==> src/rtl/cp0_if.sv <==
// CP0 access bundle between the pipeline (master) and the CP0 register file (slave).
interface cp0_if;
  logic        cp_read_en;
  logic [4:0]  cp_read_addr;
  logic [31:0] cp_read_data;
  logic        cp_write_en;
  logic [4:0]  cp_write_addr;
  logic [31:0] cp_write_data;
  logic        exc_valid;
  logic [4:0]  exc_code;
  logic [31:0] exc_pc;
  logic        exc_in_delay_slot;
  logic [31:0] exc_badvaddr;
  logic        eret;
  logic [5:0]  hw_int;
  logic [31:0] status;
  logic [31:0] cause;
  logic [31:0] epc;
  logic        int_pending;

  modport master (
    output cp_read_en, cp_read_addr, cp_write_en, cp_write_addr, cp_write_data,
    output exc_valid, exc_code, exc_pc, exc_in_delay_slot, exc_badvaddr, eret, hw_int,
    input  cp_read_data, status, cause, epc, int_pending
  );

  modport slave (
    input  cp_read_en, cp_read_addr, cp_write_en, cp_write_addr, cp_write_data,
    input  exc_valid, exc_code, exc_pc, exc_in_delay_slot, exc_badvaddr, eret, hw_int,
    output cp_read_data, status, cause, epc, int_pending
  );
endinterface

==> src/rtl/cp0_regs.sv <==
// Coprocessor-0 register file: BadVAddr, Count/Compare timer, Status, Cause, EPC,
// exception entry, ERET and interrupt request generation.
module cp0_regs #(
  parameter logic [31:0] STATUS_RESET = 32'h0040_0000,
  parameter int          COUNT_DIV    = 2
) (
  input logic  clk,
  input logic  rst,
  cp0_if.slave bus
);

  localparam logic [4:0]  ADDR_BADVADDR = 5'd8;
  localparam logic [4:0]  ADDR_COUNT    = 5'd9;
  localparam logic [4:0]  ADDR_COMPARE  = 5'd11;
  localparam logic [4:0]  ADDR_STATUS   = 5'd12;
  localparam logic [4:0]  ADDR_CAUSE    = 5'd13;
  localparam logic [4:0]  ADDR_EPC      = 5'd14;
  localparam logic [31:0] STATUS_WMASK  = 32'h0000_FF03;
  localparam logic [31:0] STATUS_BEV    = 32'h0040_0000;
  localparam logic        DIV_LAST      = 1'(COUNT_DIV - 1);

  logic [31:0] badvaddr_r, count_r, compare_r, status_r, cause_r, epc_r;
  logic        div_r;
  logic [31:0] badvaddr_s, count_s, compare_s, status_s, cause_s, epc_s;
  logic        div_s, tick_s, wr_count_s, wr_compare_s;

  // Next-state for timer, exception entry, ERET and MTC0 updates.
  always_comb begin
    badvaddr_s   = badvaddr_r;
    count_s      = count_r;
    compare_s    = compare_r;
    status_s     = status_r;
    cause_s      = cause_r;
    epc_s        = epc_r;
    tick_s       = (div_r == DIV_LAST);
    div_s        = tick_s ? 1'b0 : div_r + 1'b1;
    wr_count_s   = bus.cp_write_en && (bus.cp_write_addr == ADDR_COUNT);
    wr_compare_s = bus.cp_write_en && (bus.cp_write_addr == ADDR_COMPARE);

    if (wr_count_s) begin
      count_s = bus.cp_write_data;
    end else if (tick_s) begin
      count_s = count_r + 32'd1;
    end else begin
      count_s = count_r;
    end

    if (wr_compare_s) begin
      compare_s   = bus.cp_write_data;
      cause_s[30] = 1'b0;
    end else if (count_r == compare_r) begin
      cause_s[30] = 1'b1;
    end else begin
      cause_s[30] = cause_r[30];
    end

    // The timer folds into IP7 using the TI value held before this edge.
    cause_s[15:10] = {bus.hw_int[5] | cause_r[30], bus.hw_int[4:0]};

    if (bus.exc_valid) begin
      if (!status_r[1]) begin
        epc_s       = bus.exc_in_delay_slot ? bus.exc_pc - 32'd4 : bus.exc_pc;
        cause_s[31] = bus.exc_in_delay_slot;
      end else begin
        epc_s       = epc_r;
        cause_s[31] = cause_r[31];
      end
      status_s[1]  = 1'b1;
      cause_s[6:2] = bus.exc_code;
      if ((bus.exc_code == 5'd4) || (bus.exc_code == 5'd5)) begin
        badvaddr_s = bus.exc_badvaddr;
      end else begin
        badvaddr_s = badvaddr_r;
      end
    end else if (bus.eret) begin
      status_s[1] = 1'b0;
    end else if (bus.cp_write_en) begin
      case (bus.cp_write_addr)
        ADDR_STATUS: status_s     = (bus.cp_write_data & STATUS_WMASK) | STATUS_BEV;
        ADDR_CAUSE:  cause_s[9:8] = bus.cp_write_data[9:8];
        ADDR_EPC:    epc_s        = bus.cp_write_data;
        default:     epc_s        = epc_r;
      endcase
    end else begin
      status_s = status_r;
    end
  end

  // State registers.
  always_ff @(posedge clk or negedge rst) begin
    if (!rst) begin
      badvaddr_r <= 32'h0;
      count_r    <= 32'h0;
      compare_r  <= 32'h0;
      status_r   <= STATUS_RESET;
      cause_r    <= 32'h0;
      epc_r      <= 32'h0;
      div_r      <= 1'b0;
    end else begin
      badvaddr_r <= badvaddr_s;
      count_r    <= count_s;
      compare_r  <= compare_s;
      status_r   <= status_s;
      cause_r    <= cause_s;
      epc_r      <= epc_s;
      div_r      <= div_s;
    end
  end

  // MFC0 read mux; unmapped registers read as zero.
  always_comb begin
    bus.cp_read_data = 32'h0;
    if (bus.cp_read_en) begin
      case (bus.cp_read_addr)
        ADDR_BADVADDR: bus.cp_read_data = badvaddr_r;
        ADDR_COUNT:    bus.cp_read_data = count_r;
        ADDR_COMPARE:  bus.cp_read_data = compare_r;
        ADDR_STATUS:   bus.cp_read_data = status_r;
        ADDR_CAUSE:    bus.cp_read_data = cause_r;
        ADDR_EPC:      bus.cp_read_data = epc_r;
        default:       bus.cp_read_data = 32'h0;
      endcase
    end else begin
      bus.cp_read_data = 32'h0;
    end
  end

  assign bus.status      = status_r;
  assign bus.cause       = cause_r;
  assign bus.epc         = epc_r;
  assign bus.int_pending = status_r[0] & ~status_r[1] & (|(cause_r[15:8] & status_r[15:8]));

endmodule

==> src/flat_wrapper.sv <==
// flat-port wrapper written by rule: the top's interface ports become plain ports
module cp0_regs_flat 
#(
  parameter logic [31:0] STATUS_RESET = 32'h0040_0000,
  parameter int          COUNT_DIV    = 2
)
  (clk, rst, bus_cp_read_en, bus_cp_read_addr, bus_cp_write_en, bus_cp_write_addr, bus_cp_write_data, bus_exc_valid, bus_exc_code, bus_exc_pc, bus_exc_in_delay_slot, bus_exc_badvaddr, bus_eret, bus_hw_int, bus_cp_read_data, bus_status, bus_cause, bus_epc, bus_int_pending);
  cp0_if bus_i ();
  input logic clk;
  input logic rst;
  input wire logic [$bits(bus_i.cp_read_en)-1:0] bus_cp_read_en;
  input wire logic [$bits(bus_i.cp_read_addr)-1:0] bus_cp_read_addr;
  input wire logic [$bits(bus_i.cp_write_en)-1:0] bus_cp_write_en;
  input wire logic [$bits(bus_i.cp_write_addr)-1:0] bus_cp_write_addr;
  input wire logic [$bits(bus_i.cp_write_data)-1:0] bus_cp_write_data;
  input wire logic [$bits(bus_i.exc_valid)-1:0] bus_exc_valid;
  input wire logic [$bits(bus_i.exc_code)-1:0] bus_exc_code;
  input wire logic [$bits(bus_i.exc_pc)-1:0] bus_exc_pc;
  input wire logic [$bits(bus_i.exc_in_delay_slot)-1:0] bus_exc_in_delay_slot;
  input wire logic [$bits(bus_i.exc_badvaddr)-1:0] bus_exc_badvaddr;
  input wire logic [$bits(bus_i.eret)-1:0] bus_eret;
  input wire logic [$bits(bus_i.hw_int)-1:0] bus_hw_int;
  output wire logic [$bits(bus_i.cp_read_data)-1:0] bus_cp_read_data;
  output wire logic [$bits(bus_i.status)-1:0] bus_status;
  output wire logic [$bits(bus_i.cause)-1:0] bus_cause;
  output wire logic [$bits(bus_i.epc)-1:0] bus_epc;
  output wire logic [$bits(bus_i.int_pending)-1:0] bus_int_pending;
  assign bus_i.cp_read_en = bus_cp_read_en;
  assign bus_i.cp_read_addr = bus_cp_read_addr;
  assign bus_i.cp_write_en = bus_cp_write_en;
  assign bus_i.cp_write_addr = bus_cp_write_addr;
  assign bus_i.cp_write_data = bus_cp_write_data;
  assign bus_i.exc_valid = bus_exc_valid;
  assign bus_i.exc_code = bus_exc_code;
  assign bus_i.exc_pc = bus_exc_pc;
  assign bus_i.exc_in_delay_slot = bus_exc_in_delay_slot;
  assign bus_i.exc_badvaddr = bus_exc_badvaddr;
  assign bus_i.eret = bus_eret;
  assign bus_i.hw_int = bus_hw_int;
  assign bus_cp_read_data = bus_i.cp_read_data;
  assign bus_status = bus_i.status;
  assign bus_cause = bus_i.cause;
  assign bus_epc = bus_i.epc;
  assign bus_int_pending = bus_i.int_pending;
  cp0_regs #(.STATUS_RESET(STATUS_RESET), .COUNT_DIV(COUNT_DIV)) u_core (.clk(clk), .rst(rst), .bus(bus_i));
endmodule
==> config.mk <==
export PLATFORM = ihp-sg13g2
export DESIGN_NAME = cp0_regs_flat
export DESIGN_NICKNAME = d
export VERILOG_FILES = /design/src/rtl/cp0_if.sv /design/src/rtl/cp0_regs.sv /design/src/flat_wrapper.sv
export SDC_FILE = /design/constraint.sdc
export NUM_CORES = 1
export LEC_CHECK = 0
export BUFFER_PORTS_ARGS = -buffer_cell sg13g2_buf_2
export CORE_MARGIN = 20
export CORE_UTILIZATION = 49
export DETAILED_ROUTE_END_ITERATION = 16
export PLACE_DENSITY = 0.81
export SYNTH_ARGS = -nofsm -noshare
export SYNTH_HDL_FRONTEND = slang
export SYNTH_SLANG_ARGS = --single-unit
==> constraint.sdc <==
create_clock -name clk -period 1.2 [get_ports clk]
set_input_delay 0 -clock clk [delete_from_list [all_inputs] [get_ports clk]]
set_output_delay 0 -clock clk [all_outputs]
set_load 0.02 [all_outputs]
# Yosys cells after proc, flatten, opt, wreduce, memory -nomap -nowiden

Cells that the tools add are included.

Register bits after elaboration: 154
Output and inout port bits: 129
Input port bits: 124

Muxes and demuxes: 17
Reductions and logical operators: 16
Bitwise operators: 7
Equality and inequality tests: 16
Add/sub/neg operators: 3

Operators by type and width:

| cell                                                                   | number |
|---|---|
| 32-bit two-way mux                                                     | 9 |
| 32-bit case mux with 6 select lines                                    | 1 |
| 5-bit by 4-bit equality test with 1-bit output (second input constant) | 11 |
| 32-bit by 1-bit adder with 32-bit output (second input constant)       | 1 |
| 32-bit equality test                                                   | 1 |
| 32-bit by 3-bit subtractor with 32-bit output (second input constant)  | 1 |
| 4-bit AND reduction                                                    | 3 |
| 5-bit by 3-bit equality test with 1-bit output (second input constant) | 2 |
| 8-bit AND                                                              | 1 |
| 2-bit nonzero test                                                     | 4 |
| 8-bit OR reduction                                                     | 1 |
| 2-bit AND reduction                                                    | 3 |
| 3-bit nonzero test                                                     | 2 |
| 1-bit two-way mux                                                      | 5 |
| 2-bit two-way mux                                                      | 2 |
| 2-bit inequality test (second input constant)                          | 2 |
| 1-bit inverter                                                         | 3 |
| 1-bit AND                                                              | 2 |
| 1-bit logical AND                                                      | 2 |
| 1-bit adder (second input constant)                                    | 1 |
| 1-bit logical OR                                                       | 1 |
| 1-bit OR                                                               | 1 |

# Longest topological paths before layout

Gate-level depths: netlist (run 1).

Word-level depth: 5
Gate-level depth with buffers: 9

# Worst setup path after synthesis (run 1)

OpenSTA, ideal clock, no wires.

Path kind: reg2reg
From: register u_core.count_r[8]
To: register u_core.count_r[31]
Slack: -37 ps
Stages on the path, launching flop included: 9
Clock period less this slack: 1,237 ps
Arrival: 1,111 ps
Buffers on the path: 3
Setup time: 126 ps
Data required time: 1,074 ps
Path through: dfrbpq_1 > buf_8 > nand4_1 > or4_1 > buf_4 > buf_16 > nor4_2 > xnor2_1 > o21ai_1

Longest elaborated chain between the ends: 3

RTL lines:

| element                                  | line            | text |
|---|---|---|
| start: declaration                       | cp0_regs.sv:22  | `logic [31:0] badvaddr_r, count_r, compare_r, status_r, cause_r, epc_r;` |
| start signal: assignment                 | cp0_regs.sv:101 | `count_r <= count_s;` |
| 32-bit by 1-bit adder with 32-bit output | cp0_regs.sv:43  | `count_s = count_r + 32'd1;` |
| 32-bit two-way mux                       | cp0_regs.sv:42  | `end else if (tick_s) begin` |
| 32-bit two-way mux                       | cp0_regs.sv:40  | `if (wr_count_s) begin` |

Every way passes these cells. The select of a mux whose other input is x is not followed.
A chain may end at the register's enable or synchronous reset.

# Final worst setup path (run 1)

From: register u_core.div_r
To: register u_core.count_r[18]

Longest elaborated chain between the ends: 1

RTL lines:

| element                             | line            | text |
|---|---|---|
| start: declaration                  | cp0_regs.sv:23  | `logic div_r;` |
| start signal: assignment            | cp0_regs.sv:106 | `div_r <= div_s;` |
| 2-bit nonzero test (no source line) | --              |  |

Every way passes these cells.

==> metrics.md, run 1 <==
| Metric | Value |
|---|---|
| Slowest stage delay, CP | 0.18 ns |
| H-Tree Depth | 5 |
| GRT Overall Usage | 12.5% |
| Failing checks | max-fanout violations, negative setup slack |
| Tap cells | 0 |
| Critical Path Source Type | register |
| Final max-slew violation count | 0 |
| Root Buffer | buf_8 |
| Detailed-route via count | 8,789 |
| Nets | 1,509 |
| CP Data Required Time | 1.44 ns |
| Row count | 47 |
| IO buf count | 213 |
| Final cell count without fillers | 1,389 |
| DRT iter0 DRCs | 546 |
| P_leak | 0.827 uW |
| Crit path DAT | 1.53 ns |
| Crit path cell chain | nand4_1, buf_4, nor4_2, buf_8, buf_1, nand3_1, xor2_1, o21ai_1 |
| Status | finished with violations |
| Routed wire length per instance | 34.2 um |
| GR Util Metal4 | 0.860% |
| Crit path max-delay family | simple AND/OR/NAND/NOR gates |
| Ys Warns | 1 |
| Distinct cells, synth | 35 |
| DIE WIDTH | 223 um |
| Final setup viols | 9 |
| Hpwl dp | 36,100 um |
| Final global-route overflow total | 0 |
| Critical path endpoint category | register |
| Slack of the critical path | -0.0832 ns |
| FMAX | 779 MHz |
| Vias in the first global route | 9,000 |
| Synthesized cell area | 16,300 um^2 |
| Seq cells post-synth | 154 |
| Most frequent cells in the layout | 249 x buf_2, 153 x dfrbpq_1, 110 x dlygate4sd3_1, 110 x buf_1, 100 x mux2_1 |
| Main combinational cell family by area after synthesis | simple AND/OR/NAND/NOR gates |
| Core area | 32,300 um^2 |
| Slew @ Worst Pin | 0.289 ns |
| Share of cells above drive strength 1 | 25.8% |
| Clock sink count | 154 |
| Synth Instances | 919 |
| Dpl cells | 1,220 |
| Compound-gate portion of the synthesized area | 10.8% |
| Final min period | 1.28 ns |
| Final Cycle Share | 107% |
| Hold_ws | 0.0330 ns |
| Die H | 223 um |
| Final hold violations | 0 |
| WS Path Type | reg -> reg |
| Post-synthesis simple-gate area fraction | 15.6% |
| CTS clk-pin slew, worst paths | 0.03 ns |
| Leading cell type in the layout, fill and taps excluded | buf_2 |
| # DRC | 0 |
| Crit-path max FO | 7 |
| Sequential area share after synthesis | 46.2% |
| Relative slew slack | 88.5% |
| Full die area | 49,500 um^2 |
| Multiplexer share of the synthesized area | 11.1% |
| DR vias/cell | 6.33 |
| Final wirelength | 47,600 um |
| Syn avg cell area | 17.8 um^2 |
| TritonCTS buffer count | 49 |
| Max_cap viols | 0 |
| Io pins | 253 |
| GR Util Metal3 | 19.5% |
| Initial Util | 50.5% |
| Area taken by multi-input logic gates | 7460 um^2 |
| Fillers | 1,426 |
| Max Clock Skew | 0.00491 ns |
| Power Dens Cells | 782 nW/um^2 |
| Layout area overhead | 37.2% |
| Crit path max-delay cell type | dfrbpq_1 |
| Largest buffer count on any clock path | 3 |
| Metal2 Use GR | 31.1% |
| Pins over their fanout limit | 1 |
| First-pass GRT wire length | 69,300 um |
| Post-synthesis xor/xnor area fraction | 7.74% |
| Most Crowded Layer GR | Metal2 |
| Routability congestion estimate | 0.575 |
| RSZ-0062 raised after global routing | true |
| CTS tree | done |
| N_diodes | 0 |
| Final ANT Viol Nets | 0 |
| Worst path bufs/invs | 3 |
| Largest net degree at the start of global routing | 17 |
| Peak supply drop | 24.0 mV |
| Hold WC Path Type | in -> reg |
| Initial antenna violation count | 0 |
| First-pass iteration count of the detailed router | 5 |
| Clk Latency, worst-skew pair | 0.37 ns |
| Seq. cell area | 7550 um^2 |
## registers in the layout, indices dropped and copies added (netlist names)
signal	cells
u_core.div_r	1
u_core.bus.status	10
u_core.bus.epc	32
u_core.compare_r	32
u_core.badvaddr_r	32
u_core.bus.cause	15
u_core.count_r	32
## Yosys cell counts
master | n | area (um^2)
xnor2_1 | 61 | 885
tielo | 1 | 7.26
or4_1 | 4 | 58.1
a221oi_1 | 12 | 174
a21oi_1 | 28 | 254
buf_16 | 1 | 45.4
nor2_1 | 48 | 348
or2_1 | 11 | 99.8
tiehi | 1 | 7.26
nand2b_1 | 6 | 54.4
nor2b_1 | 14 | 127
nand3b_1 | 3 | 38.1
nand3_1 | 31 | 281
o21ai_1 | 40 | 363
a21o_1 | 11 | 140
buf_2 | 20 | 181
nor3_2 | 2 | 32.7
mux2_1 | 100 | 1810
nor4_1 | 12 | 131
nor3_1 | 15 | 136
nand4_1 | 23 | 250
inv_1 | 18 | 98.0
buf_8 | 13 | 307
dfrbpq_1 | 154 | 7540
nand2_1 | 54 | 392
buf_4 | 14 | 203
and2_1 | 24 | 218
buf_1 | 76 | 552
and4_2 | 1 | 16.3
nor4_2 | 13 | 283
nor2b_2 | 1 | 12.7
or3_1 | 4 | 50.8
xor2_1 | 26 | 377
a22oi_1 | 76 | 824
or3_2 | 1 | 14.5
## power breakdown
part	switching (uW)	total [uW]	internal, uW
combinational	1460	2900	1440
sequential	596	8840	8250
clock	1810	5780	3970
## path summary, 6_finish.rpt
path / start / end / slack [ns] / depth (start not counted)
max in group asynchronous: rst / u_core.count_r[23]$_DFFE_PN0P_ / 0.42 / 4
min in group asynchronous: rst / u_core.compare_r[16]$_DFFE_PN0P_ / 0.28 / 2
max reg2reg: u_core.div_r$_DFF_PN0_ / u_core.count_r[18]$_DFFE_PN0P_ / -0.08 / 8
min reg2reg: u_core.badvaddr_r[16]$_DFFE_PN0P_ / u_core.badvaddr_r[16]$_DFFE_PN0P_ / 0.31 / 1
max: u_core.div_r$_DFF_PN0_ / u_core.count_r[18]$_DFFE_PN0P_ / -0.08 / 8
min: bus_exc_pc[27] / u_core.bus.epc[28]$_DFFE_PN0P_ / 0.03 / 6
## tightest hold or removal path: stages
cell      delay [ns]
buf_2           0.05
inv_1           0.06
nand2_1         0.05
nor4_1          0.06
xnor2_1         0.09
a221oi_1        0.07
## final cells by class
| cell class | count | share of cell area [%] |
|---|---|---|
| timing repair buffer | 502 | 24.4 |
| clock buffer | 49 | 6.71 |
| multi-input combinational | 621 | 33.3 |
| tie | 39 | 1.26 |
| inverter | 18 | 0.437 |
| clock inverter | 6 | 0.146 |
| sequential | 154 | 33.7 |
## repair_timing
action / CTS / global route
hold endpoints to repair: 156 / 0
pin swaps: 9 / 9
setup buffers: 0 / 4
hold buffers: 111 / 0
endpoints found under the setup margin: 14 / 33
resized for setup: 3 / 15
## kinds of logic (layout without fill, tap and decap cells)
kind of cell	count (synthesis)	count (layout)
xor+xnor	87	87
buf+inv	142	575
other cells	2	39
simple gates	267	267
flops	154	154
compound gates	167	167
mux	100	100
## routing by layer
layer,share of wire (%),wire length [um]
Metal2,50,23900
Metal3,43,20700
Metal4,6.2,2960
Metal5,0,0
## stage by stage
stage          setup TNS [ns]  setup WS, ns  total power, uW  cell area (um^2)  utilization, %
6_report               -0.332       -0.0832            17500             22400            69.3
5_1_grt                 -1.28        -0.142            18000             22400            69.3
3_5_place_dp           -0.538       -0.0932            11400             18900            58.6
2_1_floorplan               0       0.00913            10500             16600               -
4_1_cts                -0.240       -0.0674            17400             22300            69.0
3_3_place_gp           -0.128       -0.0383            11400             18900            58.6
No activity file was read; power rests on OpenSTA's default activity.
==> run 2, diff against run 1 <==
--- a/config.mk
+++ b/config.mk
@@ -9,6 +9,7 @@
 export CORE_MARGIN = 20
 export CORE_UTILIZATION = 49
 export DETAILED_ROUTE_END_ITERATION = 16
+export MAX_ROUTING_LAYER = Metal4
 export PLACE_DENSITY = 0.81
 export SYNTH_ARGS = -nofsm -noshare
 export SYNTH_HDL_FRONTEND = slang
==> metrics.md, run 2 (synthesis gave the netlist of run 1 again) <==
| Metric | Value |
|---|---|
| Status | finished with violations |
| Failing checks | max-fanout violations, negative setup slack |
| Largest net degree at the start of global routing | 17 (unchanged) |
| Crit path max-delay family | simple AND/OR/NAND/NOR gates |
| Final global-route overflow total | 0 (unchanged) |
| WS Path Type | reg -> reg |
| Area taken by multi-input logic gates | 7460 um^2 (unchanged) |
| GRT Overall Usage | 17.3% (+4.8 points) |
| Crit path DAT | 1.54 ns (about the same) |
| Routability congestion estimate | 0.720 (+25%) |
| Post-layout instance area | 22,400 um^2 (about the same) |
| # DRC | 0 (unchanged) |
| H-Tree Depth | 5 (unchanged) |
| Peak supply drop | 24.0 mV (about the same) |
| Critical Path Source Type | register |
| Final Cycle Share | 108% (+1.0 points) |
| Final wirelength | 47,500 um (about the same) |
| Final Core Density | 69.3% (about the same) |
| GR Util Metal4 | 0.726% (-0.13 points) |
| Hpwl dp | 36,100 um (unchanged) |
| Max Clock Skew | 0.00389 ns (-0.00102 ns) |
| First-pass iteration count of the detailed router | 5 (unchanged) |
| Final min period | 1.30 ns (+0.0122 ns) |
| Hold WC Path Type | in -> reg |
| Share of cells above drive strength 1 | 25.8% (about the same) |
| P_leak | 0.826 uW (about the same) |
| Vias in the first global route | 9,035 (+0.39%) |
| Seq. cell area | 7550 um^2 (unchanged) |
| Relative slew slack | 88.5% (about the same) |
| GR Util Metal3 | 19.5% (about the same) |
| Final ANT Viol Nets | 0 (unchanged) |
| CTS tree | done |
| Most frequent cells in the layout | 249 x buf_2, 153 x dfrbpq_1, 111 x buf_1, 110 x dlygate4sd3_1, 100 x mux2_1 |
| Initial Util | 50.5% (unchanged) |
| Power Dens Cells | 781 nW/um^2 (-0.15%) |
| Crit path max-delay cell type | dfrbpq_1 |
| Detailed-route via count | 8,792 (+0.034%) |
| Slack of the critical path | -0.0954 ns (-0.0122 ns) |
| Fillers | 1,426 (unchanged) |
| TritonCTS buffer count | 49 (unchanged) |
| N_diodes | 0 (unchanged) |
| Core area | 32,300 um^2 (unchanged) |
| Final hold violations | 0 (unchanged) |
| Pins over their fanout limit | 1 (unchanged) |
| Most Crowded Layer GR | Metal2 |
| Full die area | 49,500 um^2 (unchanged) |
| Leading cell type in the layout, fill and taps excluded | buf_2 |
| FMAX | 772 MHz (-0.94%) |
| Initial antenna violation count | 0 (unchanged) |
| Slew @ Worst Pin | 0.288 ns (-0.000633 ns) |
| Hold_ws | 0.0283 ns (-0.00470 ns) |
| Row count | 47 (unchanged) |
| Root Buffer | buf_8 |
| Nets | 1,510 (+0.066%) |
| Critical path endpoint category | register |
| Clk Latency, worst-skew pair | 0.37 ns (about the same) |
| Tap cells | 0 (unchanged) |
| Routed wire length per instance | 34.2 um (-0.16%) |
| DRT iter0 DRCs | 591 (+8.2%) |
| Die H | 223 um (unchanged) |
| Final max-slew violation count | 0 (unchanged) |
| IO buf count | 213 (unchanged) |
| Final setup viols | 10 (+1) |
| Clock sink count | 154 (unchanged) |
| First-pass GRT wire length | 69,500 um (+0.21%) |
| DIE WIDTH | 223 um (unchanged) |
| DR vias/cell | 6.33 (about the same) |
| Io pins | 253 (unchanged) |
| Placed Area | 18,900 um^2 (unchanged) |
| RSZ-0062 raised after global routing | true |
| Worst path bufs/invs | 3 (unchanged) |
| CTS clk-pin slew, worst paths | 0.03 ns (about the same) |
| Max_cap viols | 0 (unchanged) |
| CP Data Required Time | 1.44 ns (about the same) |
| Layout area overhead | 37.3% (about the same) |
| Largest buffer count on any clock path | 3 (unchanged) |
| Slowest stage delay, CP | 0.18 ns (about the same) |
| Crit-path max FO | 7 (unchanged) |
| Crit path cell chain | nand4_1, buf_4, nor4_2, buf_8, buf_1, nand3_1, xor2_1, o21ai_1 |
| Metal2 Use GR | 31.2% (+0.099 points) |
==> run 2: cell types whose count changed in the layout (fill, tap and decap cells not counted), sizes merged <==
cell / change
buf: +1
==> run 2: what timing repair did <==
action	CTS	global route
cloned	0	0
pin swaps	9	9
setup endpoints to repair	14	32
setup buffers	0	5
gates resized for setup	3	15
hold buffers	111	0
hold endpoints to repair	156	0
==> run 2: path summary, 6_finish.rpt <==
path                                              startpoint                                end  slack, ns  cells after the start
setup / recovery                      u_core.div_r$_DFF_PN0_     u_core.count_r[18]$_DFFE_PN0P_       -0.1                      8
hold / removal                                 bus_exc_valid   u_core.bus.cause[31]$_DFFE_PN0P_       0.03                      3
setup reg to reg                      u_core.div_r$_DFF_PN0_     u_core.count_r[18]$_DFFE_PN0P_       -0.1                      8
hold reg to reg            u_core.badvaddr_r[16]$_DFFE_PN0P_  u_core.badvaddr_r[16]$_DFFE_PN0P_       0.31                      1
max in group asynchronous                                rst     u_core.count_r[23]$_DFFE_PN0P_       0.42                      4
min in group asynchronous                                rst   u_core.compare_r[16]$_DFFE_PN0P_       0.28                      2
==> run 2: tightest hold or removal path: cells and delay by family <==
family                 cells  cell delay [ns]
muxes                      1             0.11
buffers and inverters      1             0.13
and+or+nand+nor            1             0.10
==> run 2: per-layer routing <==
metal / vias to the layer above / routed length (um)
Metal2: 4105 / 23800
Metal3: 444 / 20700
Metal4: 0 / 3100
Metal1: 4243 / -
Metal5: - / 0
==> run 2: stage by stage <==
stage	instances	total power, uW	setup TNS (ns)	setup WS (ns)
after floorplan	956	10500	0	0.00913
after global placement	1220	11400	-0.128	-0.0383
after detailed placement	1220	11400	-0.538	-0.0932
after CTS	1386	17400	-0.240	-0.0674
after global routing	1390	18000	-1.25	-0.141
final	1390	17500	-0.471	-0.0954
==> run 2: power breakdown <==
| part | internal (uW) | switching, uW |
|---|---|---|
| Sequential | 8250 | 593 |
| Clock | 3970 | 1790 |
| Combinational | 1440 | 1460 |
| Total | 13700 | 3840 |
==> run 2: cell type report <==
type,instances,share of cell area [%]
sequential,154,33.7
multi-input combinational,621,33.3
timing repair buffer,503,24.5
clock buffer,49,6.71
tie,39,1.26
inverter,18,0.437
clock inverter,6,0.146
